==> src/rtl/switch_debounce_pkg.sv <==
// Shared types and constants for the DIP-switch debouncer.
// The FSM state enum, counter width and default settle length live here
// so the bank sub-module and the top agree on them.
package switch_debounce_pkg;

   typedef enum logic {
      SETTLE = 1'b0,
      STABLE = 1'b1
   } db_state_t;

   localparam int CNT_W                   = 20;
   localparam int DEFAULT_DEBOUNCE_CYCLES = 480000;

endpackage

==> src/rtl/debounce_nibble_co.sv <==
// Debouncer for one 4-bit switch bank: 2-flop synchronizer, candidate
// register, 20-bit settle counter and a SETTLE/STABLE FSM.
// Optional macro SWDB_CHANGE_PULSE_EN adds the will_change output, which
// flags that the coming edge commits a value different from the current one.
module debounce_nibble_co
   import switch_debounce_pkg::*;
#(
   parameter int DEBOUNCE_CYCLES = DEFAULT_DEBOUNCE_CYCLES
) (
   input  logic       clk,
   input  logic       reset_n,
   input  logic [3:0] raw,
   output logic [3:0] value,
   output logic       committed
`ifdef SWDB_CHANGE_PULSE_EN
   ,
   output logic       will_change
`endif
);

   // Counter value from which the next matching edge completes the settle run.
   localparam logic [CNT_W-1:0] LAST_INC = CNT_W'(DEBOUNCE_CYCLES - 2);

   logic [3:0]       sync_meta;
   logic [3:0]       sync_out;
   logic [3:0]       candidate;
   logic [CNT_W-1:0] count;
   logic [2:0]       prime;
   db_state_t        state;
   logic             same;
   logic             commit_now;

   assign same       = (sync_out == candidate);
   assign commit_now = (state == SETTLE) && prime[2] && same && (count == LAST_INC);

`ifdef SWDB_CHANGE_PULSE_EN
   assign will_change = commit_now && (candidate != value);
`endif

   // Two-flop synchronizer; nothing downstream ever sees the raw input.
   always_ff @(posedge clk or negedge reset_n) begin
      if (!reset_n) begin
         sync_meta <= '0;
         sync_out  <= '0;
      end else begin
         sync_meta <= raw;
         sync_out  <= sync_meta;
      end
   end

   // Settle FSM. The prime shift register keeps the counter cleared until the
   // synchronizer holds a real sample, so the first commit after reset takes
   // the full latency even when the switches already read zero.
   always_ff @(posedge clk or negedge reset_n) begin
      if (!reset_n) begin
         candidate <= '0;
         count     <= '0;
         prime     <= '0;
         value     <= '0;
         committed <= 1'b0;
         state     <= SETTLE;
      end else begin
         prime <= {prime[1:0], 1'b1};
         case (state)
            SETTLE: begin
               if (!prime[2]) begin
                  count <= '0;
                  if (prime[1]) begin
                     candidate <= sync_out;
                  end
               end else if (!same) begin
                  candidate <= sync_out;
                  count     <= '0;
               end else if (commit_now) begin
                  count     <= count + 1'b1;
                  value     <= candidate;
                  committed <= 1'b1;
                  state     <= STABLE;
               end else if (count < LAST_INC) begin
                  count <= count + 1'b1;
               end
            end
            STABLE: begin
               if (sync_out != value) begin
                  candidate <= sync_out;
                  count     <= '0;
                  state     <= SETTLE;
               end
            end
            default: begin
               state <= SETTLE;
            end
         endcase
      end
   end

endmodule

==> src/rtl/switch_debounce_co.sv <==
// Two-bank DIP-switch debouncer feeding the display/sum stage.
// Each bank settles independently; valid goes high once both have committed.
// Optional macro SWDB_CHANGE_PULSE_EN adds the one-cycle 'changed' output.
module switch_debounce_co
   import switch_debounce_pkg::*;
#(
   parameter int DEBOUNCE_CYCLES = DEFAULT_DEBOUNCE_CYCLES
) (
   input  logic       clk,
   input  logic       reset_n,
   input  logic [3:0] sw1_raw,
   input  logic [3:0] sw2_raw,
   output logic [3:0] s1,
   output logic [3:0] s2,
   output logic       valid
`ifdef SWDB_CHANGE_PULSE_EN
   ,
   output logic       changed
`endif
);

   logic done1;
   logic done2;

`ifdef SWDB_CHANGE_PULSE_EN
   logic change1;
   logic change2;
`endif

   debounce_nibble_co #(
      .DEBOUNCE_CYCLES(DEBOUNCE_CYCLES)
   ) u_bank1 (
      .clk        (clk),
      .reset_n    (reset_n),
      .raw        (sw1_raw),
      .value      (s1),
      .committed  (done1)
`ifdef SWDB_CHANGE_PULSE_EN
      ,
      .will_change(change1)
`endif
   );

   debounce_nibble_co #(
      .DEBOUNCE_CYCLES(DEBOUNCE_CYCLES)
   ) u_bank2 (
      .clk        (clk),
      .reset_n    (reset_n),
      .raw        (sw2_raw),
      .value      (s2),
      .committed  (done2)
`ifdef SWDB_CHANGE_PULSE_EN
      ,
      .will_change(change2)
`endif
   );

   // Both sticky commit flags are registers, so valid rises on the edge the
   // later bank first commits and stays up until reset.
   assign valid = done1 & done2;

`ifdef SWDB_CHANGE_PULSE_EN
   // One pulse for any edge where either bank commits a new value; both
   // banks changing together still give a single pulse.
   always_ff @(posedge clk or negedge reset_n) begin
      if (!reset_n) begin
         changed <= 1'b0;
      end else begin
         changed <= change1 | change2;
      end
   end
`endif

endmodule
==> config.mk <==
export PLATFORM = ihp-sg13g2
export DESIGN_NAME = switch_debounce_co
export DESIGN_NICKNAME = d
export VERILOG_FILES = /design/src/rtl/switch_debounce_pkg.sv /design/src/rtl/debounce_nibble_co.sv /design/src/rtl/switch_debounce_co.sv
export SDC_FILE = /design/constraint.sdc
export NUM_CORES = 1
export LEC_CHECK = 0
export BUFFER_PORTS_ARGS = -buffer_cell sg13g2_buf_2
export CORE_MARGIN = 22
export CORE_UTILIZATION = 40
export CTS_CLUSTER_DIAMETER = 40
export CTS_CLUSTER_SIZE = 5
export DETAILED_ROUTE_END_ITERATION = 6
export PLACE_DENSITY_LB_ADDON = 0.05
export SKIP_CTS_REPAIR_TIMING = 1
export SLEW_MARGIN = 40
export SYNTH_ARGS = -nofsm -noshare
export SYNTH_HDL_FRONTEND = slang
export SYNTH_SLANG_ARGS = --single-unit
==> constraint.sdc <==
create_clock -name clk -period 2.4 [get_ports clk]
set_input_delay 0.12 -clock clk [delete_from_list [all_inputs] [get_ports clk]]
set_output_delay 0.12 -clock clk [all_outputs]
set_load 0.01 [all_outputs]
[After elaboration in Yosys (flattened, before gate mapping)]
Cells that the tools add are included.
Storage, ports and cells
  bits in read-only memories: 0
  bits in latches: 0
  input port bits: 10
  output and inout port bits: 9
  memory bits (writable): 0
  memories: 0
  register bits: 82
  word-level logic and storage cells: 81
Cells by class
  bitwise gates (word level): 3
  multiplexer cells: 32
  shift operators: 0
  reduce and logical (&&, ||, !) cells: 12
  add/sub/neg operators: 2
  eq/ne operators: 14
  magnitude comparators: 2
  divide/modulo/power cells: 0
  $mul: 0
Operators with widths (number)
  $mux 20: 10
  $pmux 20 s2: 2
  $add 20x1->20 const B: 2
  $eq 20x19->1 const B: 2
  $lt 20x19->1 const B: 2
  $mux 4: 8
  $pmux 4 s2: 2
  $ne 5x5->1 const B: 2
  $eq 4x4->1: 2
  $mux 1: 8
  $ne 4x4->1: 2
  $reduce_and 4->1: 2
  $logic_and 1x1->1: 6
  $ne 3x1->1 const B: 2
  $ne 3x3->1 const B: 2
  $reduce_and 3->1: 2
  $ne 2x2->1 const B: 2
  $pmux 1 s2: 2
  $reduce_and 2->1: 2
  $not 1->1: 2
  $and 1x1->1: 1

[Logic depth before layout (Yosys ltp)]
Gate-level depths: netlist of run 1.
  word-level depth: 8
  mapped depth: 9
  gate-level depth less buffers: 6

[Cells and area by module]
A second synthesis of run 1 with hierarchy kept.
Second synthesis, totals
  cells, all modules: 397
  area, all modules: 7411.7 sq um
Modules (own cells, without submodules)
  debounce_nibble_co: times used 2, seq. area each 2008.5 sq um, area each 3701.3 sq um, cells an instance 198
  switch_debounce_co: times used 1, seq. area each 0.0 sq um, area each 9.1 sq um, cells an instance 1

[Worst setup path before layout of run 1]
Ideal clock, no wire load.
  path type: register to register
  start point: register u_bank1.count[2]
  end point: register u_bank1.count[9]
  required time: 2.270 ns
  data arrival time: 1.191 ns
  buffers on the path: 3
  slack: 1.079 ns
  library setup time: 0.130 ns
  stages on the path, launching flop included: 10
  period minus slack after synthesis: 1.321 ns
  cell sequence: dfrbpq_1 > buf_8 > nand4_1 > or2_1 > buf_2 > or2_1 > buf_4 > nor4_1 > mux2_1 > o21ai_1
Between the ends
  longest elaborated chain between the ends: 6
  elaborated cells on any way between the ends: 11
  those cells by class: add/sub (1); order compare (1); eq/ne (2); mux (5); reduce/logical (2)
Ends and longest elaborated chain
  start: declaration: RTL line debounce_nibble_co.sv:27  | logic [CNT_W-1:0] count;
  start signal: assignment: RTL line debounce_nibble_co.sv:75  | count <= count + 1'b1;
  start signal: assignment: RTL line debounce_nibble_co.sv:80  | count <= count + 1'b1;
  $add 20x1->20 / $eq 20x19->1 (equally long branches): RTL line debounce_nibble_co.sv:75, debounce_nibble_co.sv:80, debounce_nibble_co.sv:34
  $mux 20 / $logic_and 1x1->1 (equally long branches): RTL line debounce_nibble_co.sv:79, debounce_nibble_co.sv:34
  $mux 20: RTL line debounce_nibble_co.sv:74  | end else if (commit_now) begin
  $mux 20: RTL line debounce_nibble_co.sv:71  | end else if (!same) begin
  $mux 20: RTL line debounce_nibble_co.sv:66  | if (!prime[2]) begin
  $pmux 20 s2: RTL line debounce_nibble_co.sv:64  | case (state)
Several ways; a longest one is shown, not always the timed one. The select of a mux whose other input is x is not followed.
A chain may end at the register's enable or synchronous reset.

[Worst setup path in the final report of run 1]
  start point: register u_bank2.count[3]
  end point: register u_bank2.count[13]
Between the ends
  longest elaborated chain between the ends: 6
  elaborated cells on any way between the ends: 11
  those cells by class: add/sub (1); order compare (1); eq/ne (2); mux (5); reduce/logical (2)
Ends and longest elaborated chain (RTL line)
  start: declaration: debounce_nibble_co.sv:27
  start signal: assignment: debounce_nibble_co.sv:75
  start signal: assignment: debounce_nibble_co.sv:80
  $add 20x1->20 / $eq 20x19->1 (equally long branches): debounce_nibble_co.sv:75, debounce_nibble_co.sv:80, debounce_nibble_co.sv:34
  $mux 20 / $logic_and 1x1->1 (equally long branches): debounce_nibble_co.sv:79, debounce_nibble_co.sv:34
  $mux 20: debounce_nibble_co.sv:74
  $mux 20: debounce_nibble_co.sv:71
  $mux 20: debounce_nibble_co.sv:66
  $pmux 20 s2: debounce_nibble_co.sv:64
Several ways; a longest one is shown, not always the timed one. The select of a mux whose other input is x is not followed.

==> results of run 1 <==
[worst max-delay path, cell delays in order, from the launching register on]
cell and delay, ns:
dfrbpq_1 0.22, nand4_1 0.32, nor2_1 0.15, nand4_1 0.21, a21o_1 0.26, buf_1 0.15
a21oi_1 0.13, mux2_1 0.18
[state kept, by name, indices dropped and copies added (netlist names)]
signal / flops
u_bank1.value: 4
u_bank1.state: 1
u_bank1.count: 20
u_bank2.value: 4
u_bank1.candidate: 4
u_bank1.sync_out: 4
u_bank2.committed: 1
u_bank2.candidate: 4
u_bank2.state: 1
u_bank2.sync_out: 4
u_bank1.sync_meta: 4
u_bank1.prime: 1
u_bank2.sync_meta: 4
u_bank2.count: 20
u_bank2.prime: 2
u_bank1.committed: 1
[where the power goes]
part	internal (mW)	switching, mW	total, mW
Sequential	1.80	0.0154	1.82
Clock	0.503	0.349	0.852
Combinational	0.0458	0.0521	0.0980
[final timing paths]
kind                                              start                             end  cells after the start
max                        u_bank2.count[3]$_DFFE_PN0P_   u_bank2.count[13]$_DFFE_PN0P_                      7
min                                             reset_n   u_bank1.count[13]$_DFFE_PN0P_                      1
max reg2reg                u_bank2.count[3]$_DFFE_PN0P_   u_bank2.count[13]$_DFFE_PN0P_                      7
min reg2reg                  u_bank2.prime[0]$_DFF_PN0_      u_bank2.prime[1]$_DFF_PN0_                      0
max in group asynchronous                       reset_n  u_bank1.sync_meta[0]$_DFF_PN0_                      4
min in group clk             u_bank2.prime[0]$_DFF_PN0_      u_bank2.prime[1]$_DFF_PN0_                      0
[per-layer routing]
| metal | up-vias | global-route usage | part of all wire |
|---|---|---|---|
| Metal1 | 1665 | - | - |
| Metal2 | 1423 | 0.138 | 0.56 |
| Metal3 | 56 | 0.0809 | 0.42 |
| Metal4 | 0 | 0 | 0.018 |
| Metal5 | - | 0 | 0 |
[cell usage in the layout, fill, tap and decap left out, drive strengths merged, types with 16 or more instances in the layout]
cell    Yosys  routed
buf        30      65
nand4      17      17
nor2       25      25
dfrbpq     79      79
nand2      32      32
o21ai      22      22
nand3      25      25
mux2       37      37
inv        24      25
nor2b      16      16
a21oi      30      30
[per-stage QoR]
step / utilization / power (mW) / setup slack, ns
3_3_place_gp: 0.410 / 1.93 / 0.707
4_1_cts: 0.431 / 2.78 / 0.687
6_report: 0.438 / 2.77 / 0.664
5_1_grt: 0.438 / 2.86 / 0.533
3_5_place_dp: 0.410 / 1.93 / 0.704
2_1_floorplan: - / 1.89 / 1.08
[area by class of cell]
type | instances | area, µm² | area share
clock inverters | 1 | 5.44 | 0.000663
clock buffers | 17 | 392 | 0.0478
repair buffers | 56 | 515 | 0.0628
flip-flops and latches | 79 | 3870 | 0.472
inverters | 24 | 131 | 0.0159
tie cells | 1 | 7.26 | 0.000884
multi-input cells | 301 | 3290 | 0.400
[cell families (layout without fill, tap and decap cells)]
logic type	Yosys count	in the layout	synth area share
xor gates and xnor gates	13	13	0.0247
AOI/OAI and AO/OA	72	72	0.0941
and+or+nand+nor	179	179	0.223
muxes	37	37	0.0877
DFF	79	79	0.506
other	1	1	0.000949
buffers and inverters	54	98	0.0638
==> run_results.csv, run 1 <==
group,metric,value,unit
status,status,"complete, but fails checks",
status,violations,"max-fanout violations",
cts,cts.path.max_buffers,2,
cts,clkSinkCount,79,
floorplanning,dieArea,33200,µm²
synthesis,ys_warn_count,1,
synthesis,yosys.area.top_type,"dfrbpq_1",
grt,grt_antenna_before_repair,0,
sta,drv_fanout,1,
sta,fin_tns_setup,0,ns
synthesis,synth_ff_type,"dfrbpq_1",
routing,via_per_inst,6.56,
finish,final_cells,479,
critical_path,worst_ep_required_time,2.61,ns
synthesis,synth_area_leaders,"dfrbpq_1 (51%), mux2_1 (8.8%), a21oi_1 (3.6%), nand2_1 (3.0%), nand3_1 (3.0%)",
cts,clk_latency,0.33,ns
finish,final_nets,490,
routing,wl_per_cell,25.7,µm
sta,max-slew-margin-rel,0.831,
power,ir_drop,3.58,mV
synthesis,ys_ff_latch,79,
synthesis,synthDistinctLibCells,30,
cts,tritoncts,"built",
finish,drive_above_1_share,0.0898,
synthesis,yosysMostFrequentCell,"dfrbpq_1",
routing,metal4WireLength,218,µm
routing,first_pass_iters,4,
synthesis,synth.avg_cell_area,17.6,µm²
routing,drcViolationCount,0,
cts,cts-root-buf,"buf_4",
routing,wl_metal2,6910,µm
finish,design_area,8210,µm²
synthesis,yosysSeqAreaShare,0.506,
floorplanning,row_count,36,
sta,clock_skew,0.00451,ns
critical_path,timing.reg2reg.setup_slack,0.66,ns
grt,grt_max_degree,17,
floorplanning,die_w,182,µm
cts,htreeDepth,4,
routing,wl_metal3,5200,µm
synthesis,synth_common_cells,"dfrbpq_1 (79), mux2_1 (37), nand2_1 (32), a21oi_1 (30)",
place,gp_congestion,0.475,
sta,hold_viol_final,0,
critical_path,critPathKind,"flip-flop to flip-flop",
grt,grt_pass1_vias,3267,
place,dp_cells,453,
sta,fin_hold_ws,0.0464,ns
floorplanning,core,18700,µm²
sta,min_period,1.74,ns
grt,grt_usage,0.0530,
power,power_density,337,nW/µm²
critical_path,end_kind,"flip-flop",
critical_path,cp_max_fo,6,
sta,rsz0062_at_grt,"false",
sta,fmax,576,MHz
synthesis,synth_cells,435,
place,detailed_place_hpwl,9050,µm
sta,min_period_over_period,0.723,
grt,grt_pass1_wl,20500,µm
cts,cts-buffers-inserted,17,
cts,clk_pin_slew_worst_paths,0.03,ns
critical_path,cp.arrival,1.95,ns
floorplanning,num_io_pins,19,
synthesis,synth_fp_nets,445,
synthesis,synth_top_area_share,0.506,
hold_path,hp-class,"input pin to async pin",
critical_path,cp-start-kind,"flip-flop",
floorplanning,initial_utilization,0.408,
sta,setup_viol_count_final,0,
place,placed_area,7680,µm²
power,p_leak,701,nW
grt,overflow,0,
routing,vias,3144,
place,numPortBuffers,18,
routing,wirelength,12300,µm
sta,timing.final.max_slew_violations,0,
routing,ant_nets,0,
synthesis,netlist_area,7650,µm²
floorplanning,die_height,182,µm
finish,syn_to_final_growth,7.26,%
job,cap_violations,0,
sta,worst_pin_slew,0.424,ns
finish,fill_cells,1109,
finish,insertedDiodeCount,0,
routing,drt_iter0_markers,135,
floorplanning,num_tap_cells,0,
Note: power is estimated with default switching activity, not from simulation.
==> run 2: changes to the inputs <==
==> constraint.sdc (replaced) <==
create_clock -name clk -period 1.52 [get_ports clk]
set_input_delay 0.076 -clock clk [delete_from_list [all_inputs] [get_ports clk]]
set_output_delay 0.076 -clock clk [all_outputs]
set_load 0.01 [all_outputs]
==> run_results.csv, run 2 (synthesis results as in run 1) <==
group,metric,value,unit
grt,grt_pass1_vias,3434,
status,violations,"max-fanout violations",
cts,cts-buffers-inserted,17,
critical_path,end_kind,"flip-flop",
routing,metal4WireLength,499,µm
cts,clk_pin_slew_worst_paths,0.04,ns
sta,max-slew-margin-rel,0.841,
routing,wl_metal3,5710,µm
critical_path,rr_worst_depth,7,
cts,htreeDepth,4,
sta,clock_skew,0.00581,ns
sta,fmax,694,MHz
hold_path,hold_depth,0,
place,placed_area,7980,µm²
cts,cts.path.max_buffers,2,
grt,overflow,0,
critical_path,r2r-start,"u_bank2.count[4]$_DFFE_PN0P_",
cts,clk_latency,0.33,ns
floorplanning,num_io_pins,19,
routing,wl_metal2,7310,µm
finish,syn_to_final_growth,13.0,%
floorplanning,dieArea,33200,µm²
routing,first_pass_iters,4,
routing,vias,3379,
critical_path,rr_endpoint,"u_bank2.count[13]$_DFFE_PN0P_",
place,detailed_place_hpwl,9970,µm
place,numPortBuffers,18,
routing,ant_nets,0,
power,power.total,4.40,mW
power,p_leak,675,nW
power,ir_drop,8.02,mV
cts,clkSinkCount,79,
grt,grt_max_degree,17,
sta,min_period,1.44,ns
sta,timing.final.max_slew_violations,0,
hold_path,hp-class,"flip-flop to flip-flop",
grt,grt_usage,0.0564,
power,power_density,508,nW/µm²
sta,drv_fanout,1,
critical_path,setup.worst_path.start,"u_bank2.count[4]$_DFFE_PN0P_",
critical_path,cp-start-kind,"flip-flop",
job,cap_violations,0,
routing,drt_iter0_markers,186,
power,clkPwrFrac,0.307,
critical_path,worst_ep_required_time,1.73,ns
critical_path,cp_max_fo,7,
finish,final_nets,535,
finish,post-route-util,0.461,
power,pwr-share-seq,0.653,
critical_path,timing.reg2reg.setup_slack,0.08,ns
finish,final_cells,524,
routing,dr.max_layer_used,"Metal4",
floorplanning,row_count,36,
finish,design_area,8640,µm²
finish,insertedDiodeCount,0,
grt,grt_antenna_before_repair,0,
critical_path,crit_end,"u_bank2.count[13]$_DFFE_PN0P_",
finish,reg_top3,"u_bank1.count: 20 flops, u_bank2.count: 20 flops",
routing,wirelength,13500,µm
critical_path,cp.arrival,1.65,ns
floorplanning,num_tap_cells,0,
power,p_switching,0.669,mW
power,pwr-share-comb,0.040,
sta,worst_pin_slew,0.398,ns
sta,fin_hold_ws,0.191,ns
routing,via_per_inst,6.45,
routing,wl_per_cell,25.8,µm
sta,rsz0062_at_grt,"true",
cts,tritoncts,"built",
critical_path,critPathKind,"flip-flop to flip-flop",
sta,setup_viol_count_final,0,
sta,min_period_over_period,0.947,
floorplanning,die_height,182,µm
routing,drcViolationCount,0,
place,gp_congestion,0.476,
finish,drive_above_1_share,0.122,
place,dp_cells,486,
cts,cts-root-buf,"buf_4",
power,swShare,0.152,
power,p_int,3.73,mW
sta,hold_viol_final,0,
floorplanning,initial_utilization,0.408,
grt,grt_pass1_wl,21700,µm
floorplanning,core,18700,µm²
finish,mostFrequentLayoutCells,"dfrbpq_1 (79), buf_1 (54), mux2_1 (37)",
floorplanning,die_w,182,µm
finish,mostFrequentLayoutCell,"dfrbpq_1",
status,status,"complete, but fails checks",
-- run 2: metal layers --
metal	up-vias	track usage
Metal5	-	0
Metal4	0	0.00149
Metal3	108	0.0860
Metal2	1514	0.145
Metal1	1757	-
-- run 2: worst min-delay path by stage --
stage                                from                              to
2_1_floorplan                  sw1_raw[0]  u_bank1.sync_meta[0]$_DFF_PN0_
3_3_place_gp                   sw1_raw[1]  u_bank1.sync_meta[1]$_DFF_PN0_
3_5_place_dp                   sw1_raw[2]  u_bank1.sync_meta[2]$_DFF_PN0_
4_1_cts                        sw2_raw[2]  u_bank2.sync_meta[2]$_DFF_PN0_
5_1_grt                        sw2_raw[0]  u_bank2.sync_meta[0]$_DFF_PN0_
6_report       u_bank2.prime[0]$_DFF_PN0_      u_bank2.prime[1]$_DFF_PN0_
-- run 2: area by class of cell --
| class | count | area (µm²) |
|---|---|---|
| clock buffer | 17 | 392 |
| clock inverter | 1 | 5.44 |
| fill | 1100 | 10100 |
| timing repair buffer | 101 | 933 |
| sequential | 79 | 3870 |
| inverter | 24 | 131 |
| multi-input combinational | 301 | 3310 |
| tie | 1 | 7.26 |
-- run 2: power groups by stage --
stage | clock, mW | sequential (mW) | combinational [mW]
3_3_place_gp | 0 | 2.90 | 0.157
3_5_place_dp | 0 | 2.90 | 0.157
2_1_floorplan | 0 | 2.89 | 0.0868
4_1_cts | 1.40 | 2.87 | 0.158
5_1_grt | 1.47 | 2.87 | 0.194
6_report | 1.35 | 2.87 | 0.175
-- run 2: metrics by stage --
stage | TNS, ns | worst slack, ns
after CTS | -0.00670 | -0.00317
after detailed placement | 0 | 0.00752
after global routing | -0.0264 | -0.0120
after global placement | 0 | 0.0362
after floorplan | 0 | 0.199
final | 0 | 0.0801
-- run 2: critical path, stage by stage, from the launching register on --
cell and delay, ns:
dfrbpq_1 0.21, nand4_1 0.20, nor2_1 0.14, nand4_1 0.19
a21o_1 0.17, buf_2 0.12, a21oi_1 0.11, mux2_1 0.17
==> run 3: changes to the inputs <==
--- a/config.mk
+++ b/config.mk
@@ -6,12 +6,14 @@
 export NUM_CORES = 1
 export LEC_CHECK = 0
 export BUFFER_PORTS_ARGS = -buffer_cell sg13g2_buf_2
-export CORE_MARGIN = 22
+export CELL_PAD_IN_SITES_DETAIL_PLACEMENT = 1
+export CELL_PAD_IN_SITES_GLOBAL_PLACEMENT = 1
+export CORE_MARGIN = 20
 export CORE_UTILIZATION = 40
 export CTS_CLUSTER_DIAMETER = 40
 export CTS_CLUSTER_SIZE = 5
 export DETAILED_ROUTE_END_ITERATION = 6
-export PLACE_DENSITY_LB_ADDON = 0.05
+export PLACE_DENSITY_LB_ADDON = 0.1
 export SKIP_CTS_REPAIR_TIMING = 1
 export SLEW_MARGIN = 40
 export SYNTH_ARGS = -nofsm -noshare
==> run_results.csv, run 3 (synthesis results as in run 1) <==
group,metric,value,unit
hold_path,hp-class,"input pin to async pin",
critical_path,cp-start-kind,"flip-flop",
floorplanning,dieArea,31800,µm²
finish,syn_to_final_growth,11.5,%
cts,cts-root-buf,"buf_4",
critical_path,cp.arrival,1.67,ns
finish,reg_top3,"u_bank1.count: 20 flops, u_bank2.count: 20 flops",
finish,final_cells,513,
floorplanning,row_count,35,
critical_path,critical_path.cell_chain,"nand3_1 > nor4_2 > nand4_1 > a21o_2 > buf_4 > a21oi_1 > mux2_1",
finish,multi_input_area,3330,µm²
critical_path,cp_max_fo,7,
finish,regArea,3870,µm²
place,detailed_place_hpwl,10300,µm
power,swShare,0.155,
routing,ant_nets,0,
floorplanning,core,18200,µm²
floorplanning,initial_utilization,0.420,
finish,drive_above_1_share,0.123,
sta,max-slew-margin-rel,0.826,
routing,first_pass_iters,4,
power,p_switching,0.682,mW
status,violations,"max-fanout violations",
cts,tritoncts,"built",
sta,drv_fanout,1,
job,cap_violations,0,
power,p_leak,603,nW
critical_path,cpPeakStageDelay,0.22,ns
critical_path,worst_ep_required_time,1.73,ns
critical_path,crit_path_top_delay_cell,"a21o_2",
sta,setup_viol_count_final,0,
finish,insertedDiodeCount,0,
floorplanning,num_io_pins,19,
critical_path,critPathKind,"flip-flop to flip-flop",
finish,final_nets,524,
cts,htreeDepth,4,
cts,clk_pin_slew_worst_paths,0.03,ns
grt,grt_max_degree,17,
cts,clkSinkCount,79,
cts,cts-buffers-inserted,17,
sta,timing.final.max_slew_violations,0,
routing,wirelength,13900,µm
power,ir_drop,8.76,mV
status,status,"complete, but fails checks",
cts,cts.path.max_buffers,2,
place,dp_cells,482,
grt,grt_pass1_wl,22400,µm
grt,grt_pass1_vias,3509,
grt,grt_usage,0.0617,
grt,grt_antenna_before_repair,0,
finish,fill_cells,1216,
sta,hold_viol_final,0,
finish,mostFrequentLayoutCell,"dfrbpq_1",
floorplanning,die_height,178,µm
cts,clk_latency,0.33,ns
sta,fmax,684,MHz
power,p_int,3.72,mW
place,numPortBuffers,18,
place,gp_congestion,0.469,
sta,min_period_over_period,0.962,
routing,drcViolationCount,0,
routing,wl_per_cell,27.2,µm
floorplanning,num_tap_cells,0,
sta,fin_tns_setup,0,ns
power,pwr-share-comb,0.038,
routing,drt_iter0_markers,131,
grt,overflow,0,
floorplanning,die_w,178,µm
finish,mostFrequentLayoutCells,"dfrbpq_1 (78), buf_1 (50), mux2_1 (37)",
critical_path,end_kind,"flip-flop",
sta,clock_skew,0.00729,ns
power,clkPwrFrac,0.310,
power,pwr-share-seq,0.652,
sta,worst_pin_slew,0.437,ns
routing,vias,3296,
sta,min_period,1.46,ns
routing,via_per_inst,6.42,
power,power_density,516,nW/µm²
-- run 3: critical path, delay by kind of cell, from the launching register on --
kind,cells,cell delay [ns]
AO/OA/AOI/OAI,2,0.32
buffers and inverters,1,0.11
flip-flops,1,0.21
multiplexers,1,0.18
AND/OR/NAND/NOR,3,0.53
-- run 3: path summary, 6_finish.rpt --
path	startpoint	endpoint	slack, ns	cells after the start
worst max-delay path	u_bank2.count[17]$_DFFE_PN0P_	u_bank2.count[2]$_DFFE_PN0P_	0.06	7
worst min-delay path	reset_n	u_bank1.count[18]$_DFFE_PN0P_	0.12	2
worst max register to register	u_bank2.count[17]$_DFFE_PN0P_	u_bank2.count[2]$_DFFE_PN0P_	0.06	7
worst min register to register	u_bank1.sync_meta[2]$_DFF_PN0_	u_bank1.sync_out[2]$_DFF_PN0_	0.19	0
max in group asynchronous	reset_n	u_bank2.sync_out[1]$_DFF_PN0_	1.01	3
min in group clk	u_bank1.sync_meta[2]$_DFF_PN0_	u_bank1.sync_out[2]$_DFF_PN0_	0.19	0
-- run 3: per-layer routing --
metal	vias to the layer above	wire [µm]	GRT usage	share of wire
Metal5	-	0	0	0
Metal2	1538	7920	0.158	0.57
Metal4	0	104	0	0.0075
Metal3	25	5900	0.0959	0.42
Metal1	1733	-	-	-
-- run 3: layout make-up --
cell class | instances | area share
repair buffers | 90 | 0.0937
multi-input cells | 301 | 0.390
flip-flops and latches | 79 | 0.454
clock buffers | 17 | 0.0459
inverters | 24 | 0.0153
tie cells | 1 | 0.000850
clock inverters | 1 | 0.000638
-- run 3: per-stage QoR --
step	setup WS (ns)	utilization	area, µm²	power (mW)	hold WS [ns]
floorplan	0.199	-	7650	2.98	0.108
global placement	0.0529	0.434	7920	3.05	0.167
detailed placement	0.0333	0.434	7920	3.05	0.168
CTS	0.0141	0.456	8310	4.42	-0.188
global route	-0.0680	0.468	8530	4.54	0.125
finish	0.0580	0.468	8530	4.40	0.117
-- run 3: power by group through the flow --
stage | sequential, mW | clock, mW | combinational (mW)
after floorplan | 2.89 | 0 | 0.0868
after global placement | 2.90 | 0 | 0.152
after detailed placement | 2.90 | 0 | 0.154
after CTS | 2.87 | 1.40 | 0.155
after global routing | 2.87 | 1.48 | 0.187
final | 2.87 | 1.36 | 0.167
